[src/rtl/uart_tx_to_pc_pkg.sv]
// Shared definitions for the PC-bound UART path: FSM state encodings,
// frame geometry and the clocks-per-bit calculation.
package uart_tx_to_pc_pkg;

  typedef enum logic [1:0] {
    ST_IDLE  = 2'd0,
    ST_START = 2'd1,
    ST_DATA  = 2'd2,
    ST_STOP  = 2'd3
  } tx_state_e;

  localparam int unsigned DATA_BITS = 8;

  // Clocks per bit, rounded to nearest.
  function automatic int unsigned calc_div(input int unsigned clk_hz,
                                           input int unsigned baud);
    return (clk_hz + baud / 2) / baud;
  endfunction

endpackage

[src/rtl/uart_tx_fifo.sv]
// Synchronous FIFO buffering bytes for the UART transmitter.
// Ports:
//   i_clk, i_rst_n   clock, asynchronous active-low reset
//   i_push, i_din    write request and data (ignored while full)
//   i_pop            read request (ignored while empty)
//   o_dout           head entry (valid while not empty)
//   o_count          entries held, 0..DEPTH
//   o_full, o_empty  status flags
module uart_tx_fifo #(
  parameter int unsigned DEPTH = 16,
  parameter int unsigned WIDTH = 8
) (
  input  logic                     i_clk,
  input  logic                     i_rst_n,
  input  logic                     i_push,
  input  logic [WIDTH-1:0]         i_din,
  input  logic                     i_pop,
  output logic [WIDTH-1:0]         o_dout,
  output logic [$clog2(DEPTH):0]   o_count,
  output logic                     o_full,
  output logic                     o_empty
);

  localparam int unsigned AW = $clog2(DEPTH);
  localparam logic [AW-1:0] PTR_ONE = AW'(1);
  localparam logic [AW:0]   CNT_ONE = (AW + 1)'(1);

  logic [WIDTH-1:0] r_mem [DEPTH];
  logic [AW-1:0]    r_wr_ptr;
  logic [AW-1:0]    r_rd_ptr;
  logic [AW:0]      r_count;
  logic             w_push_ok;
  logic             w_pop_ok;

  assign o_full    = (r_count == (AW + 1)'(DEPTH));
  assign o_empty   = (r_count == '0);
  assign o_count   = r_count;
  assign o_dout    = r_mem[r_rd_ptr];
  assign w_push_ok = i_push & ~o_full;
  assign w_pop_ok  = i_pop & ~o_empty;

  always_ff @(posedge i_clk or negedge i_rst_n) begin
    if (!i_rst_n) begin
      r_wr_ptr <= '0;
      r_rd_ptr <= '0;
      r_count  <= '0;
    end else begin
      // Pointers wrap naturally since DEPTH is a power of two.
      if (w_push_ok) r_wr_ptr <= r_wr_ptr + PTR_ONE;
      if (w_pop_ok)  r_rd_ptr <= r_rd_ptr + PTR_ONE;
      case ({w_push_ok, w_pop_ok})
        2'b10:   r_count <= r_count + CNT_ONE;
        2'b01:   r_count <= r_count - CNT_ONE;
        default: r_count <= r_count;
      endcase
    end
  end

  always_ff @(posedge i_clk) begin
    if (w_push_ok) r_mem[r_wr_ptr] <= i_din;
  end

endmodule

[src/rtl/uart_tx_to_pc.sv]
// UART transmitter to the host PC: FIFO-buffered, 8N1, LSB first.
// Ports:
//   iFpgaClk       system clock
//   iFpgaRstN      asynchronous reset, active-low
//   iWriteEnable   push iWriteData this cycle
//   iWriteData     byte to send
//   oFull          FIFO full (writes dropped)
//   oOverflow      one-cycle pulse after a dropped write
//   oBusy          frame in progress or FIFO non-empty
//   oFifoCount     entries buffered
//   oFpgaUartToPc  serial line, idle high, registered
module uart_tx_to_pc
  import uart_tx_to_pc_pkg::*;
#(
  parameter int unsigned CLK_HZ     = 100_000_000,
  parameter int unsigned BAUD       = 115200,
  parameter int unsigned FIFO_DEPTH = 16
) (
  input  logic                          iFpgaClk,
  input  logic                          iFpgaRstN,
  input  logic                          iWriteEnable,
  input  logic [7:0]                    iWriteData,
  output logic                          oFull,
  output logic                          oOverflow,
  output logic                          oBusy,
  output logic [$clog2(FIFO_DEPTH):0]   oFifoCount,
  output logic                          oFpgaUartToPc
);

  localparam int unsigned DIV = calc_div(CLK_HZ, BAUD);
  localparam int unsigned BW  = $clog2(DIV);
  localparam logic [BW-1:0] BAUD_LAST = BW'(DIV - 1);
  localparam logic [BW-1:0] BAUD_ONE  = BW'(1);
  localparam logic [2:0]    BIT_LAST  = 3'(DATA_BITS - 1);

  tx_state_e  r_state;
  logic [BW-1:0] r_baud;
  logic [2:0]    r_bit_idx;
  logic [7:0]    r_shift;
  logic          r_line;
  logic          r_ovf;

  logic [7:0]    w_fifo_dout;
  logic          w_fifo_empty;
  logic          w_fifo_full;
  logic          w_baud_done;
  logic          w_pop;
  logic          w_line_nxt;

  uart_tx_fifo #(
    .DEPTH (FIFO_DEPTH),
    .WIDTH (8)
  ) u_fifo (
    .i_clk   (iFpgaClk),
    .i_rst_n (iFpgaRstN),
    .i_push  (iWriteEnable),
    .i_din   (iWriteData),
    .i_pop   (w_pop),
    .o_dout  (w_fifo_dout),
    .o_count (oFifoCount),
    .o_full  (w_fifo_full),
    .o_empty (w_fifo_empty)
  );

  assign w_baud_done = (r_baud == BAUD_LAST);
  // Pop from IDLE, or at the end of STOP so the next START follows with no gap.
  assign w_pop = ~w_fifo_empty &
                 ((r_state == ST_IDLE) | ((r_state == ST_STOP) & w_baud_done));

  // The line is registered from the current state, so it lags the state by
  // one clock: a pop at edge N+1 shows the start bit from edge N+2.
  always_comb begin
    w_line_nxt = 1'b1;
    case (r_state)
      ST_START: w_line_nxt = 1'b0;
      ST_DATA:  w_line_nxt = r_shift[0];
      default:  w_line_nxt = 1'b1;
    endcase
  end

  always_ff @(posedge iFpgaClk or negedge iFpgaRstN) begin
    if (!iFpgaRstN) begin
      r_state   <= ST_IDLE;
      r_baud    <= '0;
      r_bit_idx <= '0;
      r_shift   <= '0;
      r_line    <= 1'b1;
      r_ovf     <= 1'b0;
    end else begin
      r_line <= w_line_nxt;
      r_ovf  <= iWriteEnable & w_fifo_full;
      case (r_state)
        ST_IDLE: begin
          r_baud <= '0;
          if (w_pop) begin
            r_shift <= w_fifo_dout;
            r_state <= ST_START;
          end
        end
        ST_START: begin
          if (w_baud_done) begin
            r_baud    <= '0;
            r_bit_idx <= '0;
            r_state   <= ST_DATA;
          end else begin
            r_baud <= r_baud + BAUD_ONE;
          end
        end
        ST_DATA: begin
          if (w_baud_done) begin
            r_baud  <= '0;
            r_shift <= {1'b0, r_shift[7:1]};
            if (r_bit_idx == BIT_LAST) r_state <= ST_STOP;
            else                       r_bit_idx <= r_bit_idx + 3'd1;
          end else begin
            r_baud <= r_baud + BAUD_ONE;
          end
        end
        ST_STOP: begin
          if (w_baud_done) begin
            r_baud <= '0;
            if (w_pop) begin
              r_shift <= w_fifo_dout;
              r_state <= ST_START;
            end else begin
              r_state <= ST_IDLE;
            end
          end else begin
            r_baud <= r_baud + BAUD_ONE;
          end
        end
        default: r_state <= ST_IDLE;
      endcase
    end
  end

  assign oFpgaUartToPc = r_line;
  assign oOverflow     = r_ovf;
  assign oFull         = w_fifo_full;
  assign oBusy         = (r_state != ST_IDLE) | (oFifoCount != '0);

endmodule
[config.mk]
export PLATFORM = asap7
export DESIGN_NAME = uart_tx_to_pc
export DESIGN_NICKNAME = d
export VERILOG_FILES = /design/src/rtl/uart_tx_to_pc_pkg.sv /design/src/rtl/uart_tx_fifo.sv /design/src/rtl/uart_tx_to_pc.sv
export SDC_FILE = /design/constraint.sdc
export NUM_CORES = 1
export LEC_CHECK = 0
export BUFFER_PORTS_ARGS = -buffer_cell BUFx2_ASAP7_75t_R
export CAP_MARGIN = 20
export CORE_MARGIN = 3
export CORE_UTILIZATION = 56
export CORNER = WC
export DETAILED_ROUTE_END_ITERATION = 10
export PLACE_DENSITY = 0.78
export REMOVE_ABC_BUFFERS = 1
export SYNTH_ARGS = -nofsm -noshare
export SYNTH_HDL_FRONTEND = slang
export SYNTH_SLANG_ARGS = --single-unit
[constraint.sdc]
# times in ps, capacitances in fF
create_clock -name iFpgaClk -period 610 [get_ports iFpgaClk]
set_input_delay 61 -clock iFpgaClk [delete_from_list [all_inputs] [get_ports iFpgaClk]]
set_output_delay 61 -clock iFpgaClk [all_outputs]
set_load 5 [all_outputs]
* Word-level counts from Yosys, hierarchy flattened
Memories as Yosys holds them, arrays and structs flattened.
Cells that the tools add are included.
** Operators by class
- Bitwise logic cells :: 9
- Reduce and logical (&&, ||, !) cells :: 11
- Eq/ne operators :: 14
- Multiplexer cells :: 21
- Add/sub/neg operators :: 6
** Operators with widths (number)
- two-way mux 8 bit :: 3
- one-hot mux 8 bit (3 select lines) :: 1
- one-hot mux 10 bit (2 select lines) :: 1
- adder 10 x 1 -> 10 bit, second input constant :: 1
- == test 10 bit, second input constant :: 1
- two-way mux 10 bit :: 1
- two-way mux 2 bit :: 5
- inequality test 2 bit, second input constant :: 5
- one-hot mux 5 bit (2 select lines) :: 1
- two-way mux 3 bit :: 3
- adder 4 x 1 -> 4 bit, second input constant :: 2
- one-hot mux 2 bit (4 select lines) :: 1
- == test 2 bit, second input constant :: 3
- one-hot mux 3 bit (2 select lines) :: 1
- nonzero test 2 bit :: 3
- adder 5 x 1 -> 5 bit, second input constant :: 1
- bitwise AND 1 bit :: 5
- == test 5 bit, second input constant :: 1
- zero test 5 bit :: 1
- AND reduction 5 bit :: 1
- nonzero test 5 bit :: 1
- subtractor 5 x 1 -> 5 bit, second input constant :: 1
- == test 2 x 1 -> 1 bit, second input constant :: 2
- AND reduction 4 bit :: 1
- 11 further kinds :: 15
** Word-level totals
- Bits in writable memories :: 128
- Bits in registers :: 38
- Word-level logic and storage cells :: 71
- Output and inout port bits :: 9
- Bits of input ports :: 11
- Memories kept :: 1
** Memories
- u_fifo.r_mem :: words 16, width 8, rd ports 1, clocked after memory_dff 0, write ports 1, line uart_tx_fifo.sv:28 : logic [WIDTH-1:0] r_mem [DEPTH];

* Longest topological paths before layout
Gate-level depths: netlist of the first run.
- Depth after elaboration :: 7
- Gate-level depth with buffers :: 12
- Gate-level depth less buffers :: 10

* Cells and area by module
From an unflattened synthesis of the first run, not the netlist that was laid out.
** Second synthesis, totals
- Cell total of the unflattened synthesis :: 899
- Area, all modules :: 118.637 um^2
** By module, submodules not included
- uart_tx_fifo :: times used 1, area an instance 98.619 um^2, cells an instance 759, sequential area each 42.253 um^2
- uart_tx_to_pc :: times used 1, area an instance 20.018 um^2, cells an instance 140, sequential area each 9.477 um^2

* Worst setup path after synthesis of the first run
OpenSTA, ideal clock, no wires.
- Path type :: register to register
- From :: register u_fifo.r_count[2] (netlist: u_fifo.o_count[2])
- To :: register u_fifo.r_count[3] (netlist: u_fifo.o_count[3])
- Library setup time :: 34.6 ps
- Path buffers :: 1
- Period minus slack after synthesis :: 610.1 ps
- Setup slack :: -0.1 ps
- Required time :: 575.4 ps
- Cell stages (with the launch flop) :: 12
- Arrival time :: 575.4 ps
- Cell sequence :: DFFASRHQNx1 -> AND5x2 -> INVx1 -> AO33x2 -> AND3x1 -> BUFx6f -> FAx1 -> INVx1 -> FAx1 -> AND4x1 -> AO21x1 -> XNOR2x2
** Between the ends
- Longest elaborated chain between the ends :: 6
- Elaborated cells between the ends (all ways) :: 13
- Classes of those cells :: add/sub: 2; eq/ne: 3; mux: 1; bitwise: 5; reduce/logical: 2
** RTL lines
- start, declared :: line uart_tx_fifo.sv:31 : logic [AW:0] r_count;
- start signal, assigned :: line uart_tx_fifo.sv:52 : 2'b10: r_count <= r_count + CNT_ONE;
- start signal, assigned :: line uart_tx_fifo.sv:53 : 2'b01: r_count <= r_count - CNT_ONE;
- start signal, assigned :: line uart_tx_fifo.sv:54 : default: r_count <= r_count;
- zero test 5 bit :: line uart_tx_fifo.sv:36 : assign o_empty = (r_count == '0);
- NOT 1 bit :: line uart_tx_fifo.sv:40, uart_tx_to_pc.sv:67
- bitwise AND 1 bit :: line uart_tx_to_pc.sv:67 : assign w_pop = ~w_fifo_empty &
- bitwise AND 1 bit :: line uart_tx_fifo.sv:40 : assign w_pop_ok = i_pop & ~o_empty;
- == test 2 x 1 -> 1 bit / == test 2 bit (equally long branches) :: line uart_tx_fifo.sv:51 : case ({w_push_ok, w_pop_ok})
- one-hot mux 5 bit (2 select lines) / nonzero test 2 bit (equally long branches)
Parallel ways exist; a longest one is shown, timed or not.
A chain may end at the register's enable or synchronous reset.

* Final worst setup path of the first run
- From :: register r_baud[2]
- To :: register u_fifo.r_count[3] (netlist: u_fifo.o_count[3])
** Between the ends
- Longest elaborated chain between the ends :: 7
- Elaborated cells between the ends (all ways) :: 9
- Classes of those cells :: eq/ne: 3; mux: 1; bitwise: 4; reduce/logical: 1
** RTL lines
- start, declared :: line uart_tx_to_pc.sv:37 : logic [BW-1:0] r_baud;
- start signal, assigned :: line uart_tx_to_pc.sv:106 : r_baud <= r_baud + BAUD_ONE;
- start signal, assigned :: line uart_tx_to_pc.sv:116 : r_baud <= r_baud + BAUD_ONE;
- start signal, assigned :: line uart_tx_to_pc.sv:129 : r_baud <= r_baud + BAUD_ONE;
- == test 10 bit (*) :: line uart_tx_to_pc.sv:65 : assign w_baud_done = (r_baud == BAUD_LAST);
- bitwise AND 1 bit (*) :: line uart_tx_to_pc.sv:68 : ((r_state == ST_IDLE) | ((r_state == ST_STOP) & w_baud_done));
- bitwise OR 1 bit (*) :: line uart_tx_to_pc.sv:68
- bitwise AND 1 bit (*) :: line uart_tx_to_pc.sv:67
- bitwise AND 1 bit (*) :: line uart_tx_fifo.sv:40
- == test 2 x 1 -> 1 bit / == test 2 bit (equally long branches) :: line uart_tx_fifo.sv:51
- one-hot mux 5 bit (2 select lines) / nonzero test 2 bit (equally long branches)
Mark *: on every way between the ends. The rest lies on a longest branch, timed or not.

==> results of run 1 <==
-- cell usage in the layout, fill, tap and decap left out, types with 2 or more instances in the layout --
cell type	instances
AO22x1	20
OAI22x1	8
AO221x1	8
DFFHQNx1	128
AND3x1	18
OA21x2	41
BUFx4f	6
XNOR2x2	10
BUFx24	4
OR2x2	6
BUFx10	18
INVx3	2
TIEHIx1	38
OR4x1	7
BUFx2	40
OA211x2	11
AND4x1	4
INVx1	30
AO21x1	161
AND2x2	69
OR3x1	20
OAI21x1	5
AND5x2	3
AO33x2	4
NAND2x1	60
DFFASRHQNx1	38
AOI21x1	4
XOR2x2	3
FAx1	2
NOR2x1	102
-- stage by stage --
| stage | total power [mW] | TNS, ps |
|---|---|---|
| after global routing | 1.16 | 0 |
| final | 1.13 | 0 |
| after global placement | 0.863 | 0 |
| after CTS | 1.13 | 0 |
| after floorplan | 0.821 | -3767 |
| after detailed placement | 0.872 | 0 |
-- cells by family after synthesis --
kind of cell               share of synthesized area [%]
and+or+nand+nor                                     23.3
other                                             0.0382
buffers and inverters                               6.16
AOI/OAI and AO/OA                                   23.0
xor gates and xnor gates                            1.97
adders and majority gates                          0.356
DFF                                                 45.1
-- registers in the layout, indices dropped and copies added, names as in the netlist --
name,cells
u_fifo.o_count,5
u_fifo.r_mem,128
oFpgaUartToPc,1
u_fifo.r_rd_ptr,4
r_baud,10
u_fifo.r_wr_ptr,4
r_shift,8
r_bit_idx,3
r_state,2
oOverflow,1
-- worst min-delay path by stage --
| stage | startpoint | endpoint | slack (ps) | cells past startpoint |
|---|---|---|---|---|
| final | iWriteData[2] | u_fifo.r_mem[8][2]$_DFFE_PP_ | 6 | 2 |
| after global routing | iWriteData[2] | u_fifo.r_mem[9][2]$_DFFE_PP_ | 0.05 | 2 |
| after CTS | iWriteData[7] | u_fifo.r_mem[3][7]$_DFFE_PP_ | 3 | 2 |
| after detailed placement | r_shift[3]$_DFFE_PN0P_ | r_shift[3]$_DFFE_PN0P_ | 83 | 1 |
| after global placement | r_shift[2]$_DFFE_PN0P_ | r_shift[2]$_DFFE_PN0P_ | 82 | 1 |
| after floorplan | iFpgaRstN | oFpgaUartToPc$_DFF_PN1_ | 18 | 0 |
-- power groups by stage --
stage | Clock [mW] | Sequential (mW) | Combinational [mW]
2_1_floorplan | 0 | 0.523 | 0.298
3_3_place_gp | 0 | 0.528 | 0.336
3_5_place_dp | 0 | 0.530 | 0.342
4_1_cts | 0.259 | 0.523 | 0.344
5_1_grt | 0.267 | 0.530 | 0.362
6_report | 0.258 | 0.523 | 0.345
-- final cells by class --
| cell class | count | area [sq um] |
|---|---|---|
| Multi-Input combinational cell | 574 | 55.8 |
| Sequential cell | 166 | 51.7 |
| Timing Repair Buffer | 41 | 3.06 |
| Tap cell | 104 | 3.03 |
| Clock inverter | 1 | 0.0729 |
| Inverter | 32 | 1.44 |
| Clock buffer | 29 | 6.23 |
| Tie cell | 38 | 1.66 |
| Fill cell | 965 | 77.1 |
-- metal layers --
metal | wire (um) | track usage (%)
M7 | 0 | 0
M5 | 33 | 1.36
M3 | 1000 | 12.1
M4 | 185 | 1.56
M2 | 844 | 14.4
M6 | 0 | 0
==> flow_metrics.tcl, run 1 <==
set metrics [dict create \
    critical_path_peak_fanout 4 \
    design.portCount 20 \
    grt.overflow.total 0 \
    initial_detailed_routing_violation_count 237 \
    globalplace.congestion 0.557 \
    pwr_density_cell_mw_per_mm2 9150 \
    cts_tree "done" \
    run_status "completed" \
    timing.reg2reg.worst_path_depth 10 \
    drtAntennaViolNets 0 \
    post_dp_cell_area_sq_um 117 \
    die_w_um 20.3 \
    synth_commonest_cells "AO21x1, DFFHQNx1, NOR2x1, AND2x2, NAND2x1" \
    core-area_sq_um 200 \
    clock_power_share_pct 22.9 \
    p_sw_mw 0.313 \
    vias_per_cell 7.42 \
    startpoint_type "flop" \
    report.final.setup_viol 0 \
    worst_skew_pair.late_latency_ps 127 \
    power.switching_fraction_pct 27.8 \
    detailedPlace.worstSlack_ps 29.9 \
    antenna_cells_inserted 0 \
    skew_ps 10.7 \
    cp_slowest_cell "DFFASRHQNx1" \
    yosys_warnings 1 \
    postSynthAreaPerCell_sq_um 0.137 \
    syn2layout_area_growth_pct 7.33 \
    detail_route.wl_per_cell_um 2.10 \
    drt-total-wl_mm 2.07 \
    final_design_area_no_fill_sq_um 123 \
    die_y_um 20.3 \
    worst-slew-pin-transition_ps 261 \
    setup.worst_path.class "reg2reg" \
    grt_start_max_net_pins 53 \
    die_area_sq_um 412 \
    cts_max_path_buffers 2 \
    grt_pass1_vias 6724 \
    cts.sinks 166 \
    fp-row-count 52 \
    vdd_ir_drop_max_mv 2.78 \
    place_hpwl_mm 1.40 \
    worst_ep_arrival_time_ps 678 \
    grt_first_pass_wirelength_mm 3.32 \
    synth.distinct_cells 37 \
    async_reset_ff_share_pct 22.9 \
    cp_common_cell "FAx1" \
    path_clk_slew_ps 24 \
    h-tree-depth 4 \
    postCtsSetupBuffers 0 \
    setup_ws_post_layout_ps 23.0 \
    post-route-period-util_pct 96.2 \
    maximum_capacitance_violations 0 \
    hold_ws_ps 6.23 \
    placement.io_buffers 19 \
    hold_viol 0 \
    worstSetupPathDepth 10 \
    cell_taking_the_most_area_after_synthesis "DFFHQNx1" \
    timing.critical_path.max_delay_family "simple AND/OR/NAND/NOR gates" \
    detail_route.first_pass.iterations 4 \
    placed_instances 952 \
    layout.core_utilization_pct 61.5 \
    worst-endpoint-required_ps 701 \
    mappedNetlistArea_sq_um 115 \
    yosysMostFrequentCell "AO21x1" \
    initial_utilization_pct 57.3 \
    timing.max_slew.rel_slack_pct 18.3 \
    endpoint_kind "flop" \
    grt_setup_unrepaired "false" \
    drt_drc_violations_left 0 \
    max_freq_mhz 1700 \
    timing.final.crit_period_ps 587 \
    static-leakage-power_nw 1400 \
    timing.reg2reg.setup_slack_ps 23 \
    layout.cells.non_filler 985 \
    ys_top_cells_by_area "DFFHQNx1, DFFASRHQNx1, AO21x1" \
    share_seq_of_total_power_pct 46.5 \
    r2r_start "r_baud[2]$_DFF_PN0_" \
    critical_path.max_stage_delay_ps 114 \
    power_frac_comb_pct 30.6 \
    synth_ff_type "DFFHQNx1" \
    critPathBufInv 1 \
    seq_area_frac_synth_pct 45.1 \
    detailroute.via_count 7305 \
    power_report.internal_total_mw 0.812 \
    synth_cells 836 \
    timing.critical_path.to "u_fifo.o_count[3]$_DFFE_PN0P_" \
    netlist.area_leader.share_pct 32.6 \
    timing_max_transition_violations_final 0 \
    fin_nets 883 \
    critPathLaunch "r_baud[2]$_DFF_PN0_" \
    synth.ff_latch_count 166 \
    global_route_total_usage_across_every_layer_pct 6.07 \
    cts-buffers-inserted 17 \
    r2r_end "u_fifo.o_count[3]$_DFFE_PN0P_" \
    root_buffer "BUFx4" \
    timing.critical_path.cells "NAND2x1 > NOR3x1 > AO33x2 > AND3x1 > FAx1 > INVx1 > FAx1 > AND4x1 > AO21x1 > XNOR2x2" \
    timing.hold.worst.class "in2reg" \
    post_route_cells_drive_above_1_share_pct 25.5 \
    hold_buf_count_cts 3 \
    postcts_resize_cnt 0 \
]
Power figures use the tool's default switching activity.
==> run 2: changes to the inputs <==
- CELL_PAD_IN_SITES_DETAIL_PLACEMENT: not set -> 1
- CELL_PAD_IN_SITES_GLOBAL_PLACEMENT: not set -> 2
- CORE_UTILIZATION: 56 -> 39
- PLACE_DENSITY: 0.78 -> not set
- PLACE_DENSITY_LB_ADDON: not set -> 0.1
- SETUP_SLACK_MARGIN: not set -> 10.0
==> flow_metrics.tcl, run 2 (synthesis results as in run 1) <==
set metrics [dict create \
    initial_detailed_routing_violation_count 149 \
    startpoint_type "flop" \
    cts_max_path_buffers 2 \
    reg_top3 "u_fifo.r_mem (128), r_baud (10), r_shift (8)" \
    setup.worst_path.class "reg2reg" \
    path_clk_slew_ps 29 \
    detail_route.wl_per_cell_um 2.42 \
    post_route_cells_drive_above_1_share_pct 26.9 \
    max_ffs_per_register 128 \
    cts-buffers-inserted 17 \
    endpoint_kind "flop" \
    drt-total-wl_mm 2.47 \
    worst-endpoint-required_ps 702 \
    layout.cells.most_common_list "AO21x1, DFFHQNx1, NOR2x1, AND2x2, NAND2x1" \
    core-area_sq_um 287 \
    critPathLaunch "r_baud[2]$_DFF_PN0_" \
    timing.critical_path.max_delay_family "simple AND/OR/NAND/NOR gates" \
    syn2layout_area_growth_pct 8.39 \
    report.final.setup_viol 0 \
    placement.io_buffers 19 \
    h-tree-depth 4 \
    worst_skew_pair.late_latency_ps 130 \
    timing.max_slew.rel_slack_pct 42.0 \
    detail_route.first_pass.iterations 4 \
    die_area_sq_um 536 \
    grt_start_max_net_pins 40 \
    timing.hold.worst.class "in2reg" \
    post_dp_cell_area_sq_um 118 \
    die_y_um 23.1 \
    grt.overflow.total 0 \
    worst-slew-pin-transition_ps 185 \
    grt_setup_unrepaired "false" \
    post-route-period-util_pct 95.1 \
    design.portCount 20 \
    most_common_cell_after_layout_fill_and_taps_aside "AO21x1" \
    cp_slowest_cell "DFFASRHQNx1" \
    skew_ps 12.2 \
    final_design_area_no_fill_sq_um 124 \
    postcts_resize_cnt 0 \
    grt_pass1_vias 7107 \
    timing.critical_path.to "u_fifo.o_count[3]$_DFFE_PN0P_" \
    cp_common_cell "FAx1" \
    pwr_density_cell_mw_per_mm2 8850 \
    die_w_um 23.1 \
    timing.reg2reg.worst_path_depth 10 \
    grt_first_pass_wirelength_mm 3.82 \
    antenna_cells_inserted 0 \
    global_route_total_usage_across_every_layer_pct 5.56 \
    fin_nets 898 \
    static-leakage-power_nw 1400 \
    fp-row-count 62 \
    critical_path_peak_fanout 4 \
    drtAntennaViolNets 0 \
    initial_utilization_pct 40.0 \
    worst_ep_arrival_time_ps 672 \
    detailedPlace.worstSlack_ps 29.6 \
    timing_max_transition_violations_final 0 \
    cts_tree "done" \
    setup_ws_post_layout_ps 29.8 \
    r2r_end "u_fifo.o_count[3]$_DFFE_PN0P_" \
    vias_per_cell 7.17 \
    timing.final.crit_period_ps 580 \
    globalplace.congestion 0.536 \
    maximum_capacitance_violations 0 \
    root_buffer "BUFx4" \
    max_freq_mhz 1720 \
    detailroute.via_count 7321 \
    cts.sinks 166 \
    vdd_ir_drop_max_mv 2.23 \
    reg_with_most_ffs "u_fifo.r_mem" \
    run_status "completed" \
    place_hpwl_mm 1.65 \
    r2r_start "r_baud[2]$_DFF_PN0_" \
    critPathBufInv 1 \
    critical_path.max_stage_delay_ps 112 \
    hold_viol 0 \
    drt_drc_violations_left 0 \
    hold_ws_ps 2.90 \
    worstSetupPathDepth 10 \
    timing.reg2reg.setup_slack_ps 30 \
    timing.critical_path.cells "NAND2x1 > NOR3x1 > AO33x2 > AND3x1 > FAx1 > INVx1 > FAx1 > AND4x1 > AO21x1 > XNOR2x2" \
]
-- run 2: cell count changes in the layout (fill, tap and decap cells not counted), sizes merged --
cell     delta
BUF         +5
CKINVDC     +2
INV         +9
-- run 2: how the worst min path moves through the flow --
stage,from,to,slack [ps],depth (start not counted)
after floorplan,iFpgaRstN,oFpgaUartToPc$_DFF_PN1_,18,0
after global routing,iWriteData[5],u_fifo.r_mem[15][5]$_DFFE_PP_,0.9,2
after detailed placement,r_shift[1]$_DFFE_PN0P_,r_shift[1]$_DFFE_PN0P_,83,1
after CTS,iWriteData[4],u_fifo.r_mem[3][4]$_DFFE_PP_,5,2
final,iWriteData[5],u_fifo.r_mem[15][5]$_DFFE_PP_,3,2
after global placement,r_shift[3]$_DFFE_PN0P_,r_shift[3]$_DFFE_PN0P_,83,1
-- run 2: area by class of cell --
type,instances,area (sq um)
inverter,32,1.44
multi-input combinational,574,55.8
tie,38,1.66
fill,1727,162
clock inverter,12,1.74
timing repair buffer,56,4.26
clock buffer,19,4.01
sequential,166,51.7
tap,124,3.62
-- run 2: what timing repair did --
action | 4_1_cts | 5_1_grt
endpoints found under the setup margin | 0 | 1
hold buffers | 4 | 0
endpoints found under the hold margin | 18 | 0
setup buffers | 0 | 8
-- run 2: metrics by stage --
| stage | power [mW] | utilization, % | cells | TNS [ps] |
|---|---|---|---|---|
| 2_1_floorplan | 0.821 | - | 810 | -3767 |
| 3_3_place_gp | 0.871 | 41.1 | 978 | 0 |
| 3_5_place_dp | 0.879 | 41.1 | 978 | 0 |
| 4_1_cts | 1.11 | 43.2 | 1013 | 0 |
| 5_1_grt | 1.14 | 43.4 | 1021 | 0 |
| 6_report | 1.10 | 43.4 | 1021 | 0 |
-- run 2: where the power goes --
part           total [mW]  internal, mW  switching [mW]
logic               0.350         0.206           0.144
clock network       0.228         0.120           0.108
registers           0.522         0.441          0.0803
-- run 2: layer usage --
metal | wire [um] | vias to the layer above | part of all wire (%) | global-route usage (%)
M6 | 0 | 0 | 0 | 0
M5 | 37 | 0 | 1.5 | 1.23
M3 | 1190 | 193 | 48 | 11.0
M2 | 1130 | 4223 | 46 | 13.4
M4 | 108 | 19 | 4.4 | 1.29
M1 | - | 2886 | - | -
M7 | 0 | - | 0 | 0
==> run 3: changes to the inputs <==
- CORE_UTILIZATION: 39 -> 46
- clock period: 610 -> 715 ps (I/O delays scaled with it)
==> flow_metrics.tcl, run 3 (synthesis results as in run 1) <==
set metrics [dict create \
    grt_setup_unrepaired "false" \
    reg_top3 "u_fifo.r_mem (128), r_baud (10), r_shift (8)" \
    die_w_um 21.8 \
    cts_tree "done" \
    post-route-period-util_pct 92.4 \
    grt_first_pass_wirelength_mm 3.69 \
    hold_path_depth 2 \
    min-delay-start "iWriteData[7]" \
    cts_max_path_buffers 2 \
    h-tree-depth 4 \
    die_area_sq_um 475 \
    worst-slew-pin-transition_ps 240 \
    detailroute.via_count 7291 \
    post_route_cells_drive_above_1_share_pct 25.1 \
    vdd_ir_drop_max_mv 2.45 \
    critical_path_peak_fanout 7 \
    postCtsSetupBuffers 0 \
    fin_setup_tns_ps 0 \
    path_clk_slew_ps 25 \
    drt-total-wl_mm 2.36 \
    place_hpwl_mm 1.56 \
    hold_end "u_fifo.r_mem[3][7]$_DFFE_PP_" \
    timing_max_transition_violations_final 0 \
    skew_ps 10.8 \
    die_y_um 21.8 \
    r2r_end "u_fifo.o_count[3]$_DFFE_PN0P_" \
    detail_route.wl_per_cell_um 2.38 \
    worst-endpoint-required_ps 808 \
    postcts_resize_cnt 0 \
    timing.reg2reg.setup_slack_ps 55 \
    fin_total_pwr_mw 0.912 \
    placement.io_buffers 19 \
    cts.sinks 166 \
    timing.reg2reg.worst_path_depth 10 \
    timing.max_slew.rel_slack_pct 24.9 \
    initial_detailed_routing_violation_count 158 \
    grt_pass1_vias 6994 \
    core-area_sq_um 242 \
    grt.overflow.total 0 \
    worst_skew_pair.late_latency_ps 127 \
    critPathLaunch "u_fifo.o_count[2]$_DFFE_PN0P_" \
    timing.hold.worst.class "in2reg" \
    vias_per_cell 7.36 \
    cts-buffers-inserted 17 \
    drtAntennaViolNets 0 \
    run_status "completed" \
    worst_ep_arrival_time_ps 753 \
    hold_viol 0 \
    syn2layout_area_growth_pct 5.88 \
    final_design_area_no_fill_sq_um 121 \
    hold_buf_count_cts 7 \
    setup.worst_path.class "reg2reg" \
    initial_utilization_pct 47.4 \
    reg_with_most_ffs "u_fifo.r_mem" \
    max_ffs_per_register 128 \
    design.portCount 20 \
    fp-row-count 57 \
    detail_route.first_pass.iterations 4 \
    n_fill_cell 1557 \
    layout.core_utilization_pct 50.2 \
    max_freq_mhz 1510 \
    timing.final.crit_period_ps 660 \
    fin_nets 876 \
    global_route_total_usage_across_every_layer_pct 5.93 \
    post_dp_cell_area_sq_um 116 \
    report.final.setup_viol 0 \
    startpoint_type "flop" \
    antenna_cells_inserted 0 \
    drt_drc_violations_left 0 \
    grt_start_max_net_pins 66 \
    most_common_cell_after_layout_fill_and_taps_aside "AO21x1" \
    r2r_start "u_fifo.o_count[2]$_DFFE_PN0P_" \
    maximum_capacitance_violations 0 \
    static-leakage-power_nw 1350 \
    root_buffer "BUFx4" \
    pwr_density_cell_mw_per_mm2 7520 \
    globalplace.congestion 0.546 \
    endpoint_kind "flop" \
    layout.cells.most_common_list "AO21x1, DFFHQNx1, NOR2x1, AND2x2, NAND2x1" \
]
run 3: cell types whose count changed in the layout (fill, tap and decap cells not counted), sizes merged:
cell     before  now
BUF          75   56
CKINVDC       2    0
run 3: worst max-delay path, stage by stage (launching register included):
cell and delay, ps:
DFFASRHQNx1 117, AND5x2 90, AOI21x1 22, AO33x2 69, AND3x1 57, FAx1 66
INVx1 35, FAx1 50, AND4x1 58, AO21x1 27, XNOR2x2 33
run 3: layout make-up:
type / count / area, sq um / share of cell area [%]
clock buffers: 22 / 3.91 / 3.22
clock inverters: 10 / 0.889 / 0.733
multi-input cells: 574 / 55.8 / 46.0
repair buffers: 34 / 2.61 / 2.15
flip-flops and latches: 166 / 51.7 / 42.6
inverters: 32 / 1.44 / 1.19
tie cells: 38 / 1.66 / 1.37
well taps: 114 / 3.32 / 2.74
run 3: worst max path at each step:
| stage | slack (ps) | end | cells after the start |
|---|---|---|---|
| detailed placement | 62 | u_fifo.o_count[3]$_DFFE_PN0P_ | 10 |
| CTS | 56 | u_fifo.o_count[3]$_DFFE_PN0P_ | 10 |
| finish | 55 | u_fifo.o_count[3]$_DFFE_PN0P_ | 10 |
| floorplan | -288 | r_shift[4]$_DFFE_PN0P_ | 6 |
| global placement | 82 | u_fifo.o_count[3]$_DFFE_PN0P_ | 10 |
| global route | 32 | u_fifo.o_count[3]$_DFFE_PN0P_ | 10 |
run 3: routing by layer:
| layer | wire length, um | vias up | GRT usage [%] |
|---|---|---|---|
| M3 | 1190 | 231 | 12.4 |
| M6 | 0 | 0 | 0 |
| M5 | 38 | 0 | 1.19 |
| M4 | 115 | 29 | 1.40 |
| M7 | 0 | - | 0 |
| M1 | - | 2842 | - |
| M2 | 1020 | 4189 | 13.6 |
run 3: power breakdown:
| part | switching (mW) | internal, mW | total [mW] | leakage [nW] |
|---|---|---|---|---|
| logic | 0.117 | 0.171 | 0.289 | 761 |
| clock network | 0.0830 | 0.0926 | 0.176 | 93.0 |
| registers | 0.0707 | 0.376 | 0.448 | 494 |
run 3: through the flow:
step / cells / hold WS (ps) / setup slack (ps)
after floorplan: 810 / 28.7 / -288
after global placement: 951 / 82.2 / 81.5
after detailed placement: 951 / 83.0 / 61.7
after CTS: 990 / 15.7 / 55.8
after global routing: 990 / 11.1 / 32.1
final: 990 / 17.5 / 54.7
